$ cat src/rtl/eco32f_pipe_ctrl_pkg.sv
// eco32f_pipe_ctrl_pkg: sequencer state encodings, event kinds and exception vector helper
package eco32f_pipe_ctrl_pkg;
  localparam logic [1:0] ECO32F_PCTL_BOOT = 2'd0;
  localparam logic [1:0] ECO32F_PCTL_RUN = 2'd1;
  localparam logic [1:0] ECO32F_PCTL_DRAIN = 2'd2;
  localparam logic [4:0] ECO32F_EXC_UTLB_MISS = 5'd21;
  localparam logic [31:0] ECO32F_VEC_OFF_GEN = 32'd4;
  localparam logic [31:0] ECO32F_VEC_OFF_UTLB = 32'd8;
  typedef enum logic [1:0] {EVT_NONE, EVT_EXC, EVT_RFX, EVT_IRQ} evt_e;
  function automatic logic [31:0] vec_addr(input logic [31:0] base, input logic [4:0] cause);
    return base + (cause == ECO32F_EXC_UTLB_MISS ? ECO32F_VEC_OFF_UTLB : ECO32F_VEC_OFF_GEN);
  endfunction
endpackage

$ cat src/rtl/eco32f_pipe_ctrl.sv
// eco32f_pipe_ctrl: per-stage stall/flush, fetch redirect arbitration and exception entry sequencing
module eco32f_pipe_ctrl
  import eco32f_pipe_ctrl_pkg::*;
#(
  parameter logic [31:0] ROM_BASE = 32'hE0000000,
  parameter logic [31:0] RAM_BASE = 32'hC0000000,
  parameter int IRQ_HOLDOFF = 4
) (
  input  logic        clk,
  input  logic        rst,
  input  logic        id_bubble,
  input  logic        ex_div_busy,
  input  logic        mem_stall_req,
  input  logic        ex_branch_taken,
  input  logic [31:0] ex_branch_target,
  input  logic        mem_valid,
  input  logic        mem_exc,
  input  logic [4:0]  mem_exc_cause,
  input  logic        mem_op_rfx,
  input  logic [31:0] mem_pc,
  input  logic [31:0] rfx_target,
  input  logic        irq_pending,
  input  logic [4:0]  irq_cause,
  input  logic        psw_v,
  output logic        if_stall,
  output logic        id_stall,
  output logic        ex_stall,
  output logic        mem_stall,
  output logic        if_flush,
  output logic        id_flush,
  output logic        ex_flush,
  output logic        mem_flush,
  output logic        pc_redirect,
  output logic [31:0] pc_redirect_addr,
  output logic        exc_take,
  output logic [4:0]  exc_cause,
  output logic [31:0] exc_epc,
  output logic        rfx_take
);
  logic [1:0] state, state_nxt;
  evt_e lat_kind, cur_kind, kind;
  logic [4:0] lat_cause, cur_cause, cause;
  logic [31:0] lat_pc, epc;
  logic [3:0] hold;
  logic boot, run, drain, irq_ok, take, is_exc, branch, flush_all, stall_m, stall_e, latch;
  always_comb begin
    boot = state == ECO32F_PCTL_BOOT;
    run = state == ECO32F_PCTL_RUN;
    drain = state == ECO32F_PCTL_DRAIN;
    irq_ok = irq_pending & mem_valid & ~mem_exc & ~mem_op_rfx & (hold == 4'd0);
    cur_kind = (mem_valid & mem_exc) ? EVT_EXC : (mem_valid & mem_op_rfx) ? EVT_RFX :
               irq_ok ? EVT_IRQ : EVT_NONE;
    cur_cause = cur_kind == EVT_EXC ? mem_exc_cause : irq_cause;
    // In DRAIN the event captured on entry is replayed, not the live memory-stage inputs
    kind = drain ? lat_kind : run ? cur_kind : EVT_NONE;
    cause = drain ? lat_cause : cur_cause;
    epc = drain ? lat_pc : mem_pc;
    take = (kind != EVT_NONE) & ~mem_stall_req;
    is_exc = take & (kind != EVT_RFX);
    latch = run & (cur_kind != EVT_NONE) & mem_stall_req;
    stall_m = mem_stall_req | drain;
    stall_e = stall_m | ex_div_busy;
    branch = run & ex_branch_taken & ~stall_e & ~take;
    flush_all = boot | take;
    mem_flush = flush_all;
    ex_flush = flush_all;
    id_flush = flush_all | branch;
    if_flush = flush_all | branch;
    mem_stall = stall_m & ~mem_flush;
    ex_stall = stall_e & ~ex_flush;
    id_stall = stall_e & ~id_flush;
    if_stall = (stall_e | id_bubble) & ~if_flush;
    pc_redirect = flush_all | branch;
    pc_redirect_addr = boot ? ROM_BASE : ~take ? ex_branch_target :
                       kind == EVT_RFX ? rfx_target : vec_addr(psw_v ? RAM_BASE : ROM_BASE, cause);
    exc_take = is_exc;
    exc_cause = is_exc ? cause : 5'd0;
    exc_epc = is_exc ? epc : 32'd0;
    rfx_take = take & (kind == EVT_RFX);
    state_nxt = boot ? ECO32F_PCTL_RUN : (latch | (drain & mem_stall_req)) ? ECO32F_PCTL_DRAIN : ECO32F_PCTL_RUN;
  end
  always_ff @(posedge clk or negedge rst) begin
    if (!rst) begin
      state <= ECO32F_PCTL_BOOT;
      hold <= 4'd0;
      lat_kind <= EVT_NONE;
      lat_cause <= 5'd0;
      lat_pc <= 32'd0;
    end else begin
      state <= state_nxt;
      if (is_exc) hold <= 4'(IRQ_HOLDOFF);
      else if (!ex_stall && hold != 4'd0) hold <= hold - 4'd1;
      if (latch) begin
        lat_kind <= cur_kind;
        lat_cause <= cur_cause;
        lat_pc <= mem_pc;
      end
    end
  end
endmodule

$ cat config.mk
export PLATFORM = ihp-sg13g2
export DESIGN_NAME = eco32f_pipe_ctrl
export DESIGN_NICKNAME = d
export VERILOG_FILES = /design/src/rtl/eco32f_pipe_ctrl_pkg.sv /design/src/rtl/eco32f_pipe_ctrl.sv
export SDC_FILE = /design/constraint.sdc
export NUM_CORES = 1
export LEC_CHECK = 0
export BUFFER_PORTS_ARGS = -buffer_cell sg13g2_buf_2
export CORE_MARGIN = 22
export CORE_UTILIZATION = 35
export DETAILED_ROUTE_END_ITERATION = 8
export PLACE_DENSITY_LB_ADDON = 0.08
export SETUP_SLACK_MARGIN = 0.5
export SLEW_MARGIN = 25
export SYNTH_ARGS = -nofsm -noshare
export SYNTH_HDL_FRONTEND = slang
export SYNTH_SLANG_ARGS = --single-unit
export TNS_END_PERCENT = 5
$ cat constraint.sdc
create_clock -name clk -period 2.8 [get_ports clk]
set_input_delay 0.56 -clock clk [delete_from_list [all_inputs] [get_ports clk]]
set_output_delay 0.56 -clock clk [all_outputs]
set_load 0.01 [all_outputs]
## Word-level counts from Yosys, hierarchy flattened

Index checks and enable logic that the tools add are counted.

- Bits in registers: 45
- Word-level logic and storage cells: 72
- Input bits: 117
- Output and inout port bits: 80

- Bitwise operators: 32
- Reductions and logical operators: 8
- $add $sub $neg: 2
- Equal/unequal tests: 6
- Muxes and demuxes: 19

Operators by type and width:

| cell | number |
|---|---|
| two-way mux 32 bit | 5 |
| adder 31 x 5 -> 32 bit | 1 |
| two-way mux 30 bit | 1 |
| bitwise AND 1 bit | 19 |
| two-way mux 5 bit | 3 |
| two-way mux 2 bit | 7 |
| two-way mux 4 bit | 3 |
| inverter 1 bit | 7 |
| bitwise OR 1 bit | 6 |
| nonzero test 2 bit | 3 |
| equality test 5 bit, second input constant | 1 |
| equality test 2 x 1 -> 1 bit, second input constant | 2 |
| equality test 2 bit, second input constant | 2 |
| logical NOT 4 bit | 1 |
| nonzero test 4 bit | 1 |
| subtractor 4 x 1 -> 4 bit, second input constant | 1 |
| logical NOT 2 bit | 1 |
| != test 2 bit, second input constant | 1 |
| logical AND 1 bit | 1 |
| logical NOT 1 bit | 1 |

## Logic depth before layout (Yosys ltp)

Gate-level depths: netlist of run 1.

- Depth after elaboration: 18
- Gate-level depth with buffers: 10
- Depth with buffers taken out: 7

## Worst setup path before layout of run 1

Ideal clock, no wire load.

- Path type: input-to-output
- Start point: in mem_exc
- End point: out pc_redirect_addr[11]
- Setup slack: 744 ps
- Required time: 2240 ps
- Stages: 10
- Arrival: 1496 ps
- Buffers on the path: 3
- Path through: nand2_2 -> and2_1 -> a21o_1 -> buf_4 -> inv_8 -> nor3_2 -> inv_4 -> buf_16 -> buf_16 -> o21ai_1

- Longest elaborated chain between the ends: 16
- Elaborated cells on any way between the ends: 22
- Classes of those cells: 1 x add/sub; 3 x eq/ne; 11 x mux; 6 x bitwise; 1 x reduce/logical

RTL lines:

| element | line | text |
|---|---|---|
| start: declaration | eco32f_pipe_ctrl.sv:17 | `input logic mem_exc,` |
| inverter 1 bit | eco32f_pipe_ctrl.sv:50 | `irq_ok = irq_pending & mem_valid & ~mem_exc & ~mem_op_rfx & (hold == 4'd0);` |
| bitwise AND 1 bit (3 in a row) | eco32f_pipe_ctrl.sv:50 |  |
| two-way mux 2 bit | eco32f_pipe_ctrl.sv:52 | `irq_ok ? EVT_IRQ : EVT_NONE;` |
| two-way mux 2 bit | eco32f_pipe_ctrl.sv:51 | `cur_kind = (mem_valid & mem_exc) ? EVT_EXC : (mem_valid & mem_op_rfx) ? EVT_RFX :` |
| two-way mux 2 bit (*) | eco32f_pipe_ctrl.sv:51 |  |
| equality test 2 x 1 -> 1 bit | eco32f_pipe_ctrl.sv:53 | `cur_cause = cur_kind == EVT_EXC ? mem_exc_cause : irq_cause;` |
| two-way mux 5 bit | eco32f_pipe_ctrl.sv:53 |  |
| two-way mux 5 bit | eco32f_pipe_ctrl.sv:56 | `cause = drain ? lat_cause : cur_cause;` |
| equality test 5 bit | eco32f_pipe_ctrl_pkg.sv:11 | `return base + (cause == ECO32F_EXC_UTLB_MISS ? ECO32F_VEC_OFF_UTLB : ECO32F_VEC_OFF_GEN);` |
| two-way mux 4 bit | eco32f_pipe_ctrl_pkg.sv:11 |  |
| adder 31 x 5 -> 32 bit | eco32f_pipe_ctrl_pkg.sv:11 |  |
| two-way mux 32 bit | eco32f_pipe_ctrl.sv:75 | `kind == EVT_RFX ? rfx_target : vec_addr(psw_v ? RAM_BASE : ROM_BASE, cause);` |
| two-way mux 32 bit (*) (2 in a row) | eco32f_pipe_ctrl.sv:74 | `pc_redirect_addr = boot ? ROM_BASE : ~take ? ex_branch_target :` |
| end: declaration | eco32f_pipe_ctrl.sv:34 | `output logic [31:0] pc_redirect_addr,` |

Every way passes the cells marked *; elsewhere a longest branch is shown, timed or not.

## Worst setup path in the final report of run 1

- Start point: in irq_pending
- End point: out pc_redirect_addr[0]

- Longest elaborated chain between the ends: 13
- Elaborated cells on any way between the ends: 15
- Classes of those cells: 1 x eq/ne; 8 x mux; 5 x bitwise; 1 x reduce/logical

RTL lines:

| element | line | text |
|---|---|---|
| start: declaration | eco32f_pipe_ctrl.sv:22 | `input logic irq_pending,` |
| bitwise AND 1 bit (*) (4 in a row) | eco32f_pipe_ctrl.sv:50 |  |
| two-way mux 2 bit (*) | eco32f_pipe_ctrl.sv:52 |  |
| two-way mux 2 bit (*) (2 in a row) | eco32f_pipe_ctrl.sv:51 |  |
| two-way mux 2 bit (*) (2 in a row) | eco32f_pipe_ctrl.sv:55 | `kind = drain ? lat_kind : run ? cur_kind : EVT_NONE;` |
| equality test 2 bit / nonzero test 2 bit (equally long branches) | eco32f_pipe_ctrl.sv:75, eco32f_pipe_ctrl.sv:58 |  |
| two-way mux 32 bit / bitwise AND 1 bit (equally long branches) | eco32f_pipe_ctrl.sv:75, eco32f_pipe_ctrl.sv:58 |  |
| two-way mux 32 bit (*) (2 in a row) | eco32f_pipe_ctrl.sv:74 |  |

Marked as above.

==> key figures, run 1 <==
Global routing
  • Antenna violations before repair: 0
  • Total grt overflow: 0
  • First-pass GRT wire length: between 20 and 25 mm
  • Vias in the first global route: between 3,000 and 4,000
  • Total GRT Usage: 0.07576
  • Pin count of the biggest net entering global routing: 9

Clock network
  • Total CTS buffers: 9
  • Clk sinks: 45
  • CTS Root Cell: buf_4
  • Clock buffer depth: 2
  • Worst-Skew Late Latency: approximately 230 ps
  • CTS HTree Levels: 3
  • Clk slew on worst S/H paths: approximately 50 ps
  • TritonCTS clock tree: built
  • CTS Hold Bufs: 0

STA
  • Final setup TNS: 0 ps
  • Max Fclk: 0.4465 GHz
  • Slew @ Worst Pin: between 400 and 500 ps
  • RSZ-0062 raised after global routing: yes
  • Final Hold Vio Count: 0
  • Final Cycle Share: 0.7998
  • Final slew viol count: 0
  • Max-fanout violation count: 0
  • Final min period: around 2200 ps
  • Max-slew headroom: 0.8332
  • Clock Skews: 3.855 ps
  • # setup viols final: 0

Detailed routing
  • Routed len/inst: around 27 µm
  • Final wirelength: between 15 and 20 mm
  • Metal2 WL: roughly 8.6 mm
  • Post-DR vias/cell: between 5 and 6
  • Initial drt markers: 86
  • Routed vias: 3,365
  • Drt pass-1 iters: 4
  • Metal3 routed WL: around 8.2 mm
  • Remaining antenna violation count: 0
  • DRC: 0
  • Top layer in use: Metal5
  • Metal4 routed wirelength: around 76 µm

Final layout
  • Nets: between 700 and 800
  • Post-route cell area: between 7000 and 8000 µm²
  • Core Util, Final: 0.4836
  • Ant diodes: 0
  • Area Overhead vs Synth: 33.87%
  • FF/Latch Area: roughly 2200 µm²
  • Share of cells above drive strength 1: 0.3508
  • Multi-input logic area: roughly 2900 µm²
  • Fillers: about 1,000

Yosys
  • Leading area contributor after synthesis: dfrbpq_1
  • Cells after Synth: around 400
  • Top cell type's share of synthesized area: 0.3832
  • Post-synthesis sequential area ratio: 0.3832
  • Synth top cells by count: nand2_1 (72), dfrbpq_1 (45), mux2_1 (43)
  • Post-Syn Area: ~5800 µm²
  • Area contributors post-synth: dfrbpq_1 (38%), mux2_1 (14%), nand2_1 (9.1%)
  • Synth Warn #: 1
  • Main flop type after synthesis: dfrbpq_1
  • Synth Area per Inst: 14.24 µm²
  • #FFs+latches synth: between 40 and 50
  • Top-count cell post-synth: nand2_1
  • Synth unique cells: 32
  • Syn_nets: 521

Die
  • Die area: 29,660 µm²
  • # Taps: 0
  • Core area: around 16,000 µm²
  • I/O pin total: about 200
  • Die Width: around 170 µm
  • Initial Utilization: 0.3612
  • Row count: 33
  • Die H: between 150 and 200 µm

Worst hold path
  • Hold Path Class: reg -> reg
  • Hold Startpoint: lat_kind[1]

Placement
  • DP Area: 7479 µm²
  • I/O Buffers: approximately 200
  • RePlAce Congestion: approximately 0.64
  • Post-DP HPWL: 14.32 mm

Critical path
  • CP dominant cell by count: buf_2
  • CP required: 2240 ps
  • Max incr delay on CP: approximately 250 ps
  • Worst Setup SP: irq_pending
  • Cell Chain, Critical Path: buf_2, nor2b_1, nand4_1, a21o_2, inv_8, nor3_2, inv_4, buf_1, o21ai_1, buf_2
  • Crit path max fanout: 8
  • CP arrival: 1680 ps
  • Slowest cell on the critical path: a21o_2
  • CP Launch Type: primary input
  • Reg2reg start: hold[1]
  • Kind of critical path: in -> out
  • Crit end category: primary output

Outcome
  • Outcome: complete, no violations

Pwr
  • Peak VDD IR: 4.421 mV
  • LEAKAGE: 549.6 nW
  • Pwr/cell area: ~260 nW/µm²

Job
  • Number of max-cap violations: 0
==> cell type report <==
cell class / instances / share of cell area
Inverter: 41 / 0.03133
Clock buffer: 9 / 0.01696
Multi-Input combinational cell: 285 / 0.3828
Timing Repair Buffer: 247 / 0.2806
Clock inverter: 3 / 0.002120
Sequential cell: 45 / 0.2862
==> report_power, final <==
| group | internal, mW | switching, mW |
|---|---|---|
| Clock | 0.121 | 0.145 |
| Sequential | 1.13 | 0.0810 |
| Combinational | 0.279 | 0.248 |
| Total | 1.53 | 0.474 |
==> stage by stage <==
step | setup slack (ps) | hold slack (ps) | power, mW | std cells
2_1_floorplan | 744.4 | 289.1 | 1.539 | 404
3_3_place_gp | 490.2 | 304.9 | 1.738 | 611
4_1_cts | 474.3 | 319.4 | 2.013 | 623
3_5_place_dp | 446.0 | 305.7 | 1.744 | 611
5_1_grt | 443.3 | 333.0 | 2.105 | 630
6_report | 560.5 | 319.2 | 2.006 | 630
==> worst max-delay path, delay by kind of cell <==
family,cells,cell delay (ps)
simple gates,3,350
compound gates,2,340
buf+inv,5,430
==> worst paths after layout <==
| kind | to | slack [ps] | cells past startpoint |
|---|---|---|---|
| min in group asynchronous | lat_cause[1] | 560 | 1 |
| max in group asynchronous | lat_pc[12] | 1550 | 4 |
| hold reg to reg | lat_kind[1] | 320 | 1 |
| setup reg to reg | lat_pc[14] | 1110 | 8 |
| setup / recovery | pc_redirect_addr[0] | 560 | 10 |
| hold / removal | lat_kind[1] | 320 | 1 |
==> layout by cell type (no fill, tap or decap), types with 4 or more instances in the layout <==
| master | count |
|---|---|
| nor4_1 | 5 |
| nor3_1 | 9 |
| inv_1 | 42 |
| o21ai_1 | 32 |
| buf_2 | 203 |
| nand3_1 | 33 |
| nand4_1 | 4 |
| and2_1 | 4 |
| nand2_1 | 72 |
| dfrbpq_1 | 45 |
| nand3b_1 | 4 |
| nand2b_1 | 4 |
| nor2_1 | 13 |
| a21o_1 | 5 |
| buf_1 | 44 |
| a21oi_1 | 39 |
| buf_4 | 9 |
| mux2_1 | 43 |
==> flip-flops by register name, summed over array words and instances (netlist names) <==
name       flops
lat_cause      5
hold           4
state          2
lat_kind       2
lat_pc        32
==> cell families after synthesis <==
kind of cell / synth area share
muxes: 0.1356
and+or+nand+nor: 0.2381
DFF: 0.3832
buffers and inverters: 0.1069
AOI/OAI and AO/OA: 0.1362
==> layer usage <==
metal / GRT usage / vias to the layer above
Metal2: 0.1760 / 1501
Metal5: 0 / -
Metal1: - / 1842
Metal3: 0.1317 / 20
Metal4: 0 / 2
==> timing repair <==
action | in CTS | in global routing
resized for setup | 2 | 8
setup buffers | 0 | 7
setup endpoints to repair | 35 | 63
pin swaps | 0 | 3
gates cloned | 0 | 0
Note: power is estimated with default switching activity, not from simulation.
==> run 2: changes to the inputs <==
Clock period 2.8 ns to 1.9 ns, I/O delays scaled along.
==> run 2 against run 1 <==
  * Design area is 6.6% higher
  * Clock power is 45% higher
  * Count of clock-buffer cells in the layout stayed put
  * First-iteration DRC count is 90% higher
  * Utilization is 3.2 points higher
  * Via count is 3.8% higher
  * Global-route usage is 0.27 points higher
  * Setup slack worse by 500 ps
  * Final cell count is 3.7% higher
  * Die area stayed put
  * Largest cell class unchanged
  * Largest power group unchanged
==> key figures, run 2 (same netlist as run 1, synthesis figures left out) <==
Detailed routing
  • DRC: 0 (unchanged)
  • Post-DR vias/cell: 5.348 (was 5.341)
  • Initial drt markers: 163 (was 86)
  • Drt pass-1 iters: 4 (unchanged)
  • Routed len/inst: 26.87 µm (was 26.82 µm)
  • Routed vias: 3,492 (was 3,365)
  • Final wirelength: 17.54 mm (was 16.90 mm)
  • Remaining antenna violation count: 0 (unchanged)

Final layout
  • Core Util, Final: 0.5156 (was 0.4836)
  • Nets: 769 (was 746)
  • Share of cells above drive strength 1: 0.4165 (was 0.3508)
  • Largest regs: lat_pc (32), lat_cause (5), hold (4) (unchanged)
  • Commonest non-fill, non-tap cell in the layout: buf_2 (unchanged)
  • Max reg flops: 32 (unchanged)
  • Area Overhead vs Synth: 42.73% (was 33.87%)
  • Ant diodes: 0 (unchanged)
  • Reg with most FFs: lat_pc (unchanged)
  • Most frequent cells in the layout: buf_2 (212), nand2_1 (72), mux2_1 (43) (was buf_2 (203), nand2_1 (72), dfrbpq_1 (45))

Critical path
  • CP dominant cell by count: buf_2 (unchanged)
  • CP required: 1520 ps (was 2240 ps)
  • Kind of critical path: reg -> out (was in -> out)
  • R2R Setup Slk: 550 ps (was 1110 ps)
  • Crit end category: primary output (unchanged)
  • CP Launch Type: flip-flop (was primary input)
  • Slowest cell on the critical path: nor4_2 (was a21o_2)
  • Cell Chain, Critical Path: nor4_2, nand4_1, a21o_2, buf_4, inv_8, nor3_2, buf_2, o21ai_1, buf_2 (was buf_2, nor2b_1, nand4_1, a21o_2, inv_8, nor3_2, inv_4, buf_1, o21ai_1, buf_2)
  • CP arrival: 1460 ps (was 1680 ps)
  • Max incr delay on CP: 220 ps (was 250 ps)
  • Crit path max fanout: 3 (was 8)

Global routing
  • Antenna violations before repair: 0 (unchanged)
  • Pin count of the biggest net entering global routing: 9 (unchanged)
  • First-pass GRT wire length: 25.62 mm (was 24.94 mm)
  • Vias in the first global route: 3,776 (was 3,718)
  • Total GRT Usage: 0.07849 (was 0.07576)
  • Total grt overflow: 0 (unchanged)

Placement
  • Post-DP HPWL: 14.76 mm (was 14.32 mm)
  • I/O Buffers: 196 (unchanged)
  • RePlAce Congestion: 0.6238 (was 0.6394)

Pwr
  • Combinational share of power: 0.290 (was 0.263)
  • Switching share of power: 0.2354 (was 0.2361)
  • Clk pwr share: 0.127 (was 0.133)
  • Flop pwr share: 0.583 (was 0.604)
  • LEAKAGE: 534.5 nW (was 549.6 nW)
  • Switching pwr: 0.7197 mW (was 0.4738 mW)
  • Pint: 2.337 mW (was 1.532 mW)
  • Peak VDD IR: 9.684 mV (was 4.421 mV)
  • Pwr/cell area: 372.3 nW/µm² (was 260.5 nW/µm²)

STA
  • Hold_ws: 320.3 ps (was 319.2 ps)
  • Final min period: around 1800 ps
  • Max-fanout violation count: 0 (unchanged)
  • RSZ-0062 raised after global routing: yes (unchanged)
  • Max Fclk: 0.5432 GHz
  • Slew @ Worst Pin: 437.5 ps (was 418.3 ps)
  • Final Hold Vio Count: 0 (unchanged)
  • # setup viols final: 0 (unchanged)
  • Clock Skews: 4.372 ps (was 3.855 ps)
  • Final slew viol count: 0 (unchanged)
  • Max-slew headroom: 0.8255 (was 0.8332)
  • Final setup TNS: 0 ps (unchanged)
  • Final Cycle Share: 0.9688

Clock network
  • CTS Root Cell: buf_4 (unchanged)
  • TritonCTS clock tree: built (unchanged)
  • Total CTS buffers: 9 (unchanged)
  • CTS HTree Levels: 3 (unchanged)
  • Clk slew on worst S/H paths: 50 ps (about the same)
  • Worst-Skew Late Latency: 230 ps (about the same)
  • Clock buffer depth: 2 (unchanged)
  • Clk sinks: 45 (unchanged)
  • CTS Hold Bufs: 0 (unchanged)

Die
  • Core area: 15,930 µm² (unchanged)
  • Die H: 172.2 µm (unchanged)
  • Die Width: 172.2 µm (unchanged)
  • I/O pin total: 197 (unchanged)
  • Die area: 29,660 µm² (unchanged)
  • # Taps: 0 (unchanged)
  • Row count: 33 (unchanged)
  • Initial Utilization: 0.3612 (unchanged)

Worst hold path
  • Hold Path Class: reg -> reg (unchanged)

Job
  • Number of max-cap violations: 0 (unchanged)

Outcome
  • Outcome: complete, no violations (unchanged)
==> run 2: cell types whose count changed in the layout (fill, tap and decap cells not counted), sizes merged <==
cell and delta:
buf +23
==> run 2: worst max-delay path, delay by kind of cell, from the launching register on <==
kind	cells	cell delay, ps
AO/OA/AOI/OAI	2	270
buffers and inverters	4	360
flip-flops	1	190
AND/OR/NAND/NOR	3	420
==> run 2: timing repair <==
item	in CTS	in global routing
cloned	0	0
gates resized for setup	25	37
setup buffers	16	3
endpoints found under the setup margin	112	119
pin swaps	15	19
==> run 2: final timing paths <==
| path | startpoint | end | cells after the start |
|---|---|---|---|
| max | hold[3] | pc_redirect | 9 |
| min | lat_pc[30] | lat_pc[30] | 1 |
| max reg2reg | hold[3] | lat_cause[3] | 8 |
| min reg2reg | lat_pc[30] | lat_pc[30] | 1 |
| max in group asynchronous | rst | lat_pc[11] | 3 |
| min in group asynchronous | rst | lat_cause[2] | 1 |
==> run 2: layout make-up <==
type | instances | area (µm²)
fill | 955 | 7715
multi-input combinational | 285 | 3023
timing repair buffer | 270 | 2586
sequential | 45 | 2215
inverter | 41 | 241.3
clock buffer | 9 | 130.6
clock inverter | 3 | 16.33
==> run 2: metrics by stage <==
stage / power [mW] / area (µm²) / setup WS [ps] / std cells
after global routing: 3.210 / 8212 / -65.91 / 653
after global placement: 2.585 / 7650 / 101.6 / 622
after CTS: 3.037 / 8012 / 52.92 / 650
after floorplan: 2.271 / 5777 / 240.3 / 404
final: 3.057 / 8212 / 59.19 / 653
after detailed placement: 2.593 / 7650 / 41.39 / 622
==> run 2: power groups by stage <==
stage / clock network, mW / registers (mW) / logic [mW]
2_1_floorplan: 0 / 1.77 / 0.502
5_1_grt: 0.438 / 1.80 / 0.969
3_5_place_dp: 0 / 1.80 / 0.789
3_3_place_gp: 0 / 1.80 / 0.788
6_report: 0.387 / 1.78 / 0.888
4_1_cts: 0.398 / 1.78 / 0.857
==> run 2: metal layers <==
| metal | global-route usage | up-vias | wire length (µm) |
|---|---|---|---|
| Metal1 | - | 1893 | - |
| Metal2 | 0.1859 | 1569 | 9164 |
| Metal3 | 0.1338 | 30 | 8191 |
| Metal4 | 0 | 0 | 187 |
| Metal5 | 0 | - | 0 |
==> run 3: changes to the inputs <==
Settings changed: CORE_UTILIZATION 35 to 39.
==> run 3 against run 2 <==
  * Sequential share of layout area shrank 0.42 points
  * Largest cell class unchanged
  * Combinational power is 1% higher
  * Die area fell by 7.7%
  * Clock skew shrank 0.86 ps
  * Flip-flop and latch count unchanged
  * Design area rose by 1.6%
  * Sequential power hardly changed
  * Largest power group unchanged
  * Utilization rose by 7.3 points
  * Count of clock-buffer cells in the layout stayed put
  * Worst hold slack lost 5.1 ps
==> key figures, run 3 (same netlist as run 1, synthesis figures left out) <==
Placement
  • I/O Buffers: 196 (unchanged)
  • DP Area: 7630 µm² (was 7650 µm²)
  • RePlAce Congestion: 0.6461 (was 0.6238)
  • Post-DP HPWL: 14.42 mm (was 14.76 mm)

Final layout
  • Most frequent cells in the layout: buf_2 (211), nand2_1 (72), mux2_1 (43) (was buf_2 (212), nand2_1 (72), mux2_1 (43))
  • Post-route cell area: 8341 µm² (was 8212 µm²)
  • Multi-input logic area: 3114 µm² (was 3023 µm²)
  • Largest regs: lat_pc (32), lat_cause (5), hold (4) (unchanged)
  • Max reg flops: 32 (unchanged)
  • Reg with most FFs: lat_pc (unchanged)
  • Fillers: 816 (was 955)
  • Area Overhead vs Synth: 44.97% (was 42.73%)
  • Nets: 764 (was 769)
  • FF/Latch Area: 2215 µm² (unchanged)
  • Ant diodes: 0 (unchanged)
  • Core Util, Final: 0.5885 (was 0.5156)
  • Commonest non-fill, non-tap cell in the layout: buf_2 (unchanged)
  • Share of cells above drive strength 1: 0.4383 (was 0.4165)

STA
  • Slew @ Worst Pin: 436.8 ps (was 437.5 ps)
  • Final min period: 1874 ps (was 1841 ps)
  • Hold_ws: 315.3 ps (was 320.3 ps)
  • Clock Skews: 3.512 ps (was 4.372 ps)
  • RSZ-0062 raised after global routing: yes (unchanged)
  • # setup viols final: 0 (unchanged)
  • Max Fclk: 0.5337 GHz (was 0.5432 GHz)
  • Max-fanout violation count: 0 (unchanged)
  • Final Cycle Share: 0.9863 (was 0.9688)
  • Final Hold Vio Count: 0 (unchanged)
  • Final slew viol count: 0 (unchanged)
  • Max-slew headroom: 0.8258 (was 0.8255)

Pwr
  • Peak VDD IR: 5.315 mV (was 9.684 mV)
  • Pwr/cell area: 367.8 nW/µm² (was 372.3 nW/µm²)
  • Final Power: 3.068 mW (was 3.057 mW)
  • LEAKAGE: 417.7 nW (was 534.5 nW)

Clock network
  • CTS HTree Levels: 3 (unchanged)
  • Clock buffer depth: 2 (unchanged)
  • Total CTS buffers: 9 (unchanged)
  • Worst-Skew Late Latency: 220 ps (was 230 ps)
  • Clk sinks: 45 (unchanged)
  • CTS Root Cell: buf_4 (unchanged)
  • Clk slew on worst S/H paths: 50 ps (about the same)
  • TritonCTS clock tree: built (unchanged)

Critical path
  • CP arrival: 1490 ps (was 1460 ps)
  • CP Launch Type: flip-flop (unchanged)
  • Crit path max fanout: 6 (was 3)
  • Kind of critical path: reg -> out (unchanged)
  • Crit end category: primary output (unchanged)
  • CP required: 1520 ps (about the same)

Global routing
  • Total GRT Usage: 0.08260 (was 0.07849)
  • Antenna violations before repair: 0 (unchanged)
  • Total grt overflow: 0 (unchanged)
  • First-pass GRT wire length: 25.06 mm (was 25.62 mm)
  • Vias in the first global route: 3,778 (was 3,776)
  • Pin count of the biggest net entering global routing: 9 (unchanged)

Detailed routing
  • Routed vias: 3,446 (was 3,492)
  • Routed len/inst: 26.76 µm (was 26.87 µm)
  • Post-DR vias/cell: 5.318 (was 5.348)
  • Final wirelength: 17.34 mm (was 17.54 mm)
  • Drt pass-1 iters: 4 (unchanged)
  • DRC: 0 (unchanged)
  • Initial drt markers: 79 (was 163)
  • Remaining antenna violation count: 0 (unchanged)

Die
  • Core area: 14,170 µm² (was 15,930 µm²)
  • Die area: 27,380 µm² (was 29,660 µm²)
  • Initial Utilization: 0.4059 (was 0.3612)
  • # Taps: 0 (unchanged)
  • Row count: 31 (was 33)
  • I/O pin total: 197 (unchanged)
  • Die H: 165.5 µm (was 172.2 µm)
  • Die Width: 165.5 µm (was 172.2 µm)

Outcome
  • Outcome: complete, no violations (unchanged)

Job
  • Number of max-cap violations: 0 (unchanged)

Worst hold path
  • Hold Path Class: reg -> reg (unchanged)
-- run 3: cell count changes in the layout (fill, tap and decap cells not counted), sizes merged --
cell,previous run,this run
buf,279,274
-- run 3: layout make-up --
class	count	share of cell area
Clock buffer	9	0.01566
Timing Repair Buffer	265	0.3146
Sequential cell	45	0.2656
Clock inverter	3	0.001958
Multi-Input combinational cell	285	0.3733
Inverter	41	0.02893
-- run 3: power by group --
| group | internal (mW) | switching [mW] |
|---|---|---|
| sequential | 1.67 | 0.109 |
| combinational | 0.491 | 0.406 |
| clock | 0.179 | 0.208 |
-- run 3: final timing paths --
check                      cells after the start          end   startpoint  slack, ps
setup / recovery                               8     if_flush      hold[3]         30
hold / removal                                 1  lat_kind[1]  lat_kind[1]        320
max in group asynchronous                      3   lat_pc[24]          rst       1020
setup reg to reg                               7      hold[2]     state[1]        380
hold reg to reg                                1  lat_kind[1]  lat_kind[1]        320
min in group asynchronous                      1   lat_pc[30]          rst        360
-- run 3: repair_timing --
item	CTS	global route
hold buffers	0	0
endpoints found under the setup margin	121	121
gates resized for setup	47	37
pin swaps	4	7
setup buffers	11	2
-- run 3: worst max-delay path, stage by stage (launching register included) --
cell and delay [ps]:
dfrbpq_2 190, nor4_2 220, nand4_1 180, a21o_2 260
inv_8 40, nor3_2 40, buf_2 90, o21ai_1 90
buf_2 150
-- run 3: per-layer routing --
metal | routed length [µm] | part of all wire | global-route usage | vias up
Metal2 | 8692 | 0.50 | 0.1877 | 1522
Metal5 | 0 | 0 | 0 | -
Metal4 | 162 | 0.0093 | 0.001188 | 0
Metal3 | 8483 | 0.49 | 0.1459 | 32
Metal1 | - | - | - | 1892
-- run 3: stage by stage --
stage                     cells  TNS (ps)  setup slack [ps]
after floorplan             404         0             240.3
after global placement      623         0             100.3
after detailed placement    623         0             47.22
after CTS                   646         0             48.36
after global routing        648     -3208            -92.74
final                       648         0             26.11
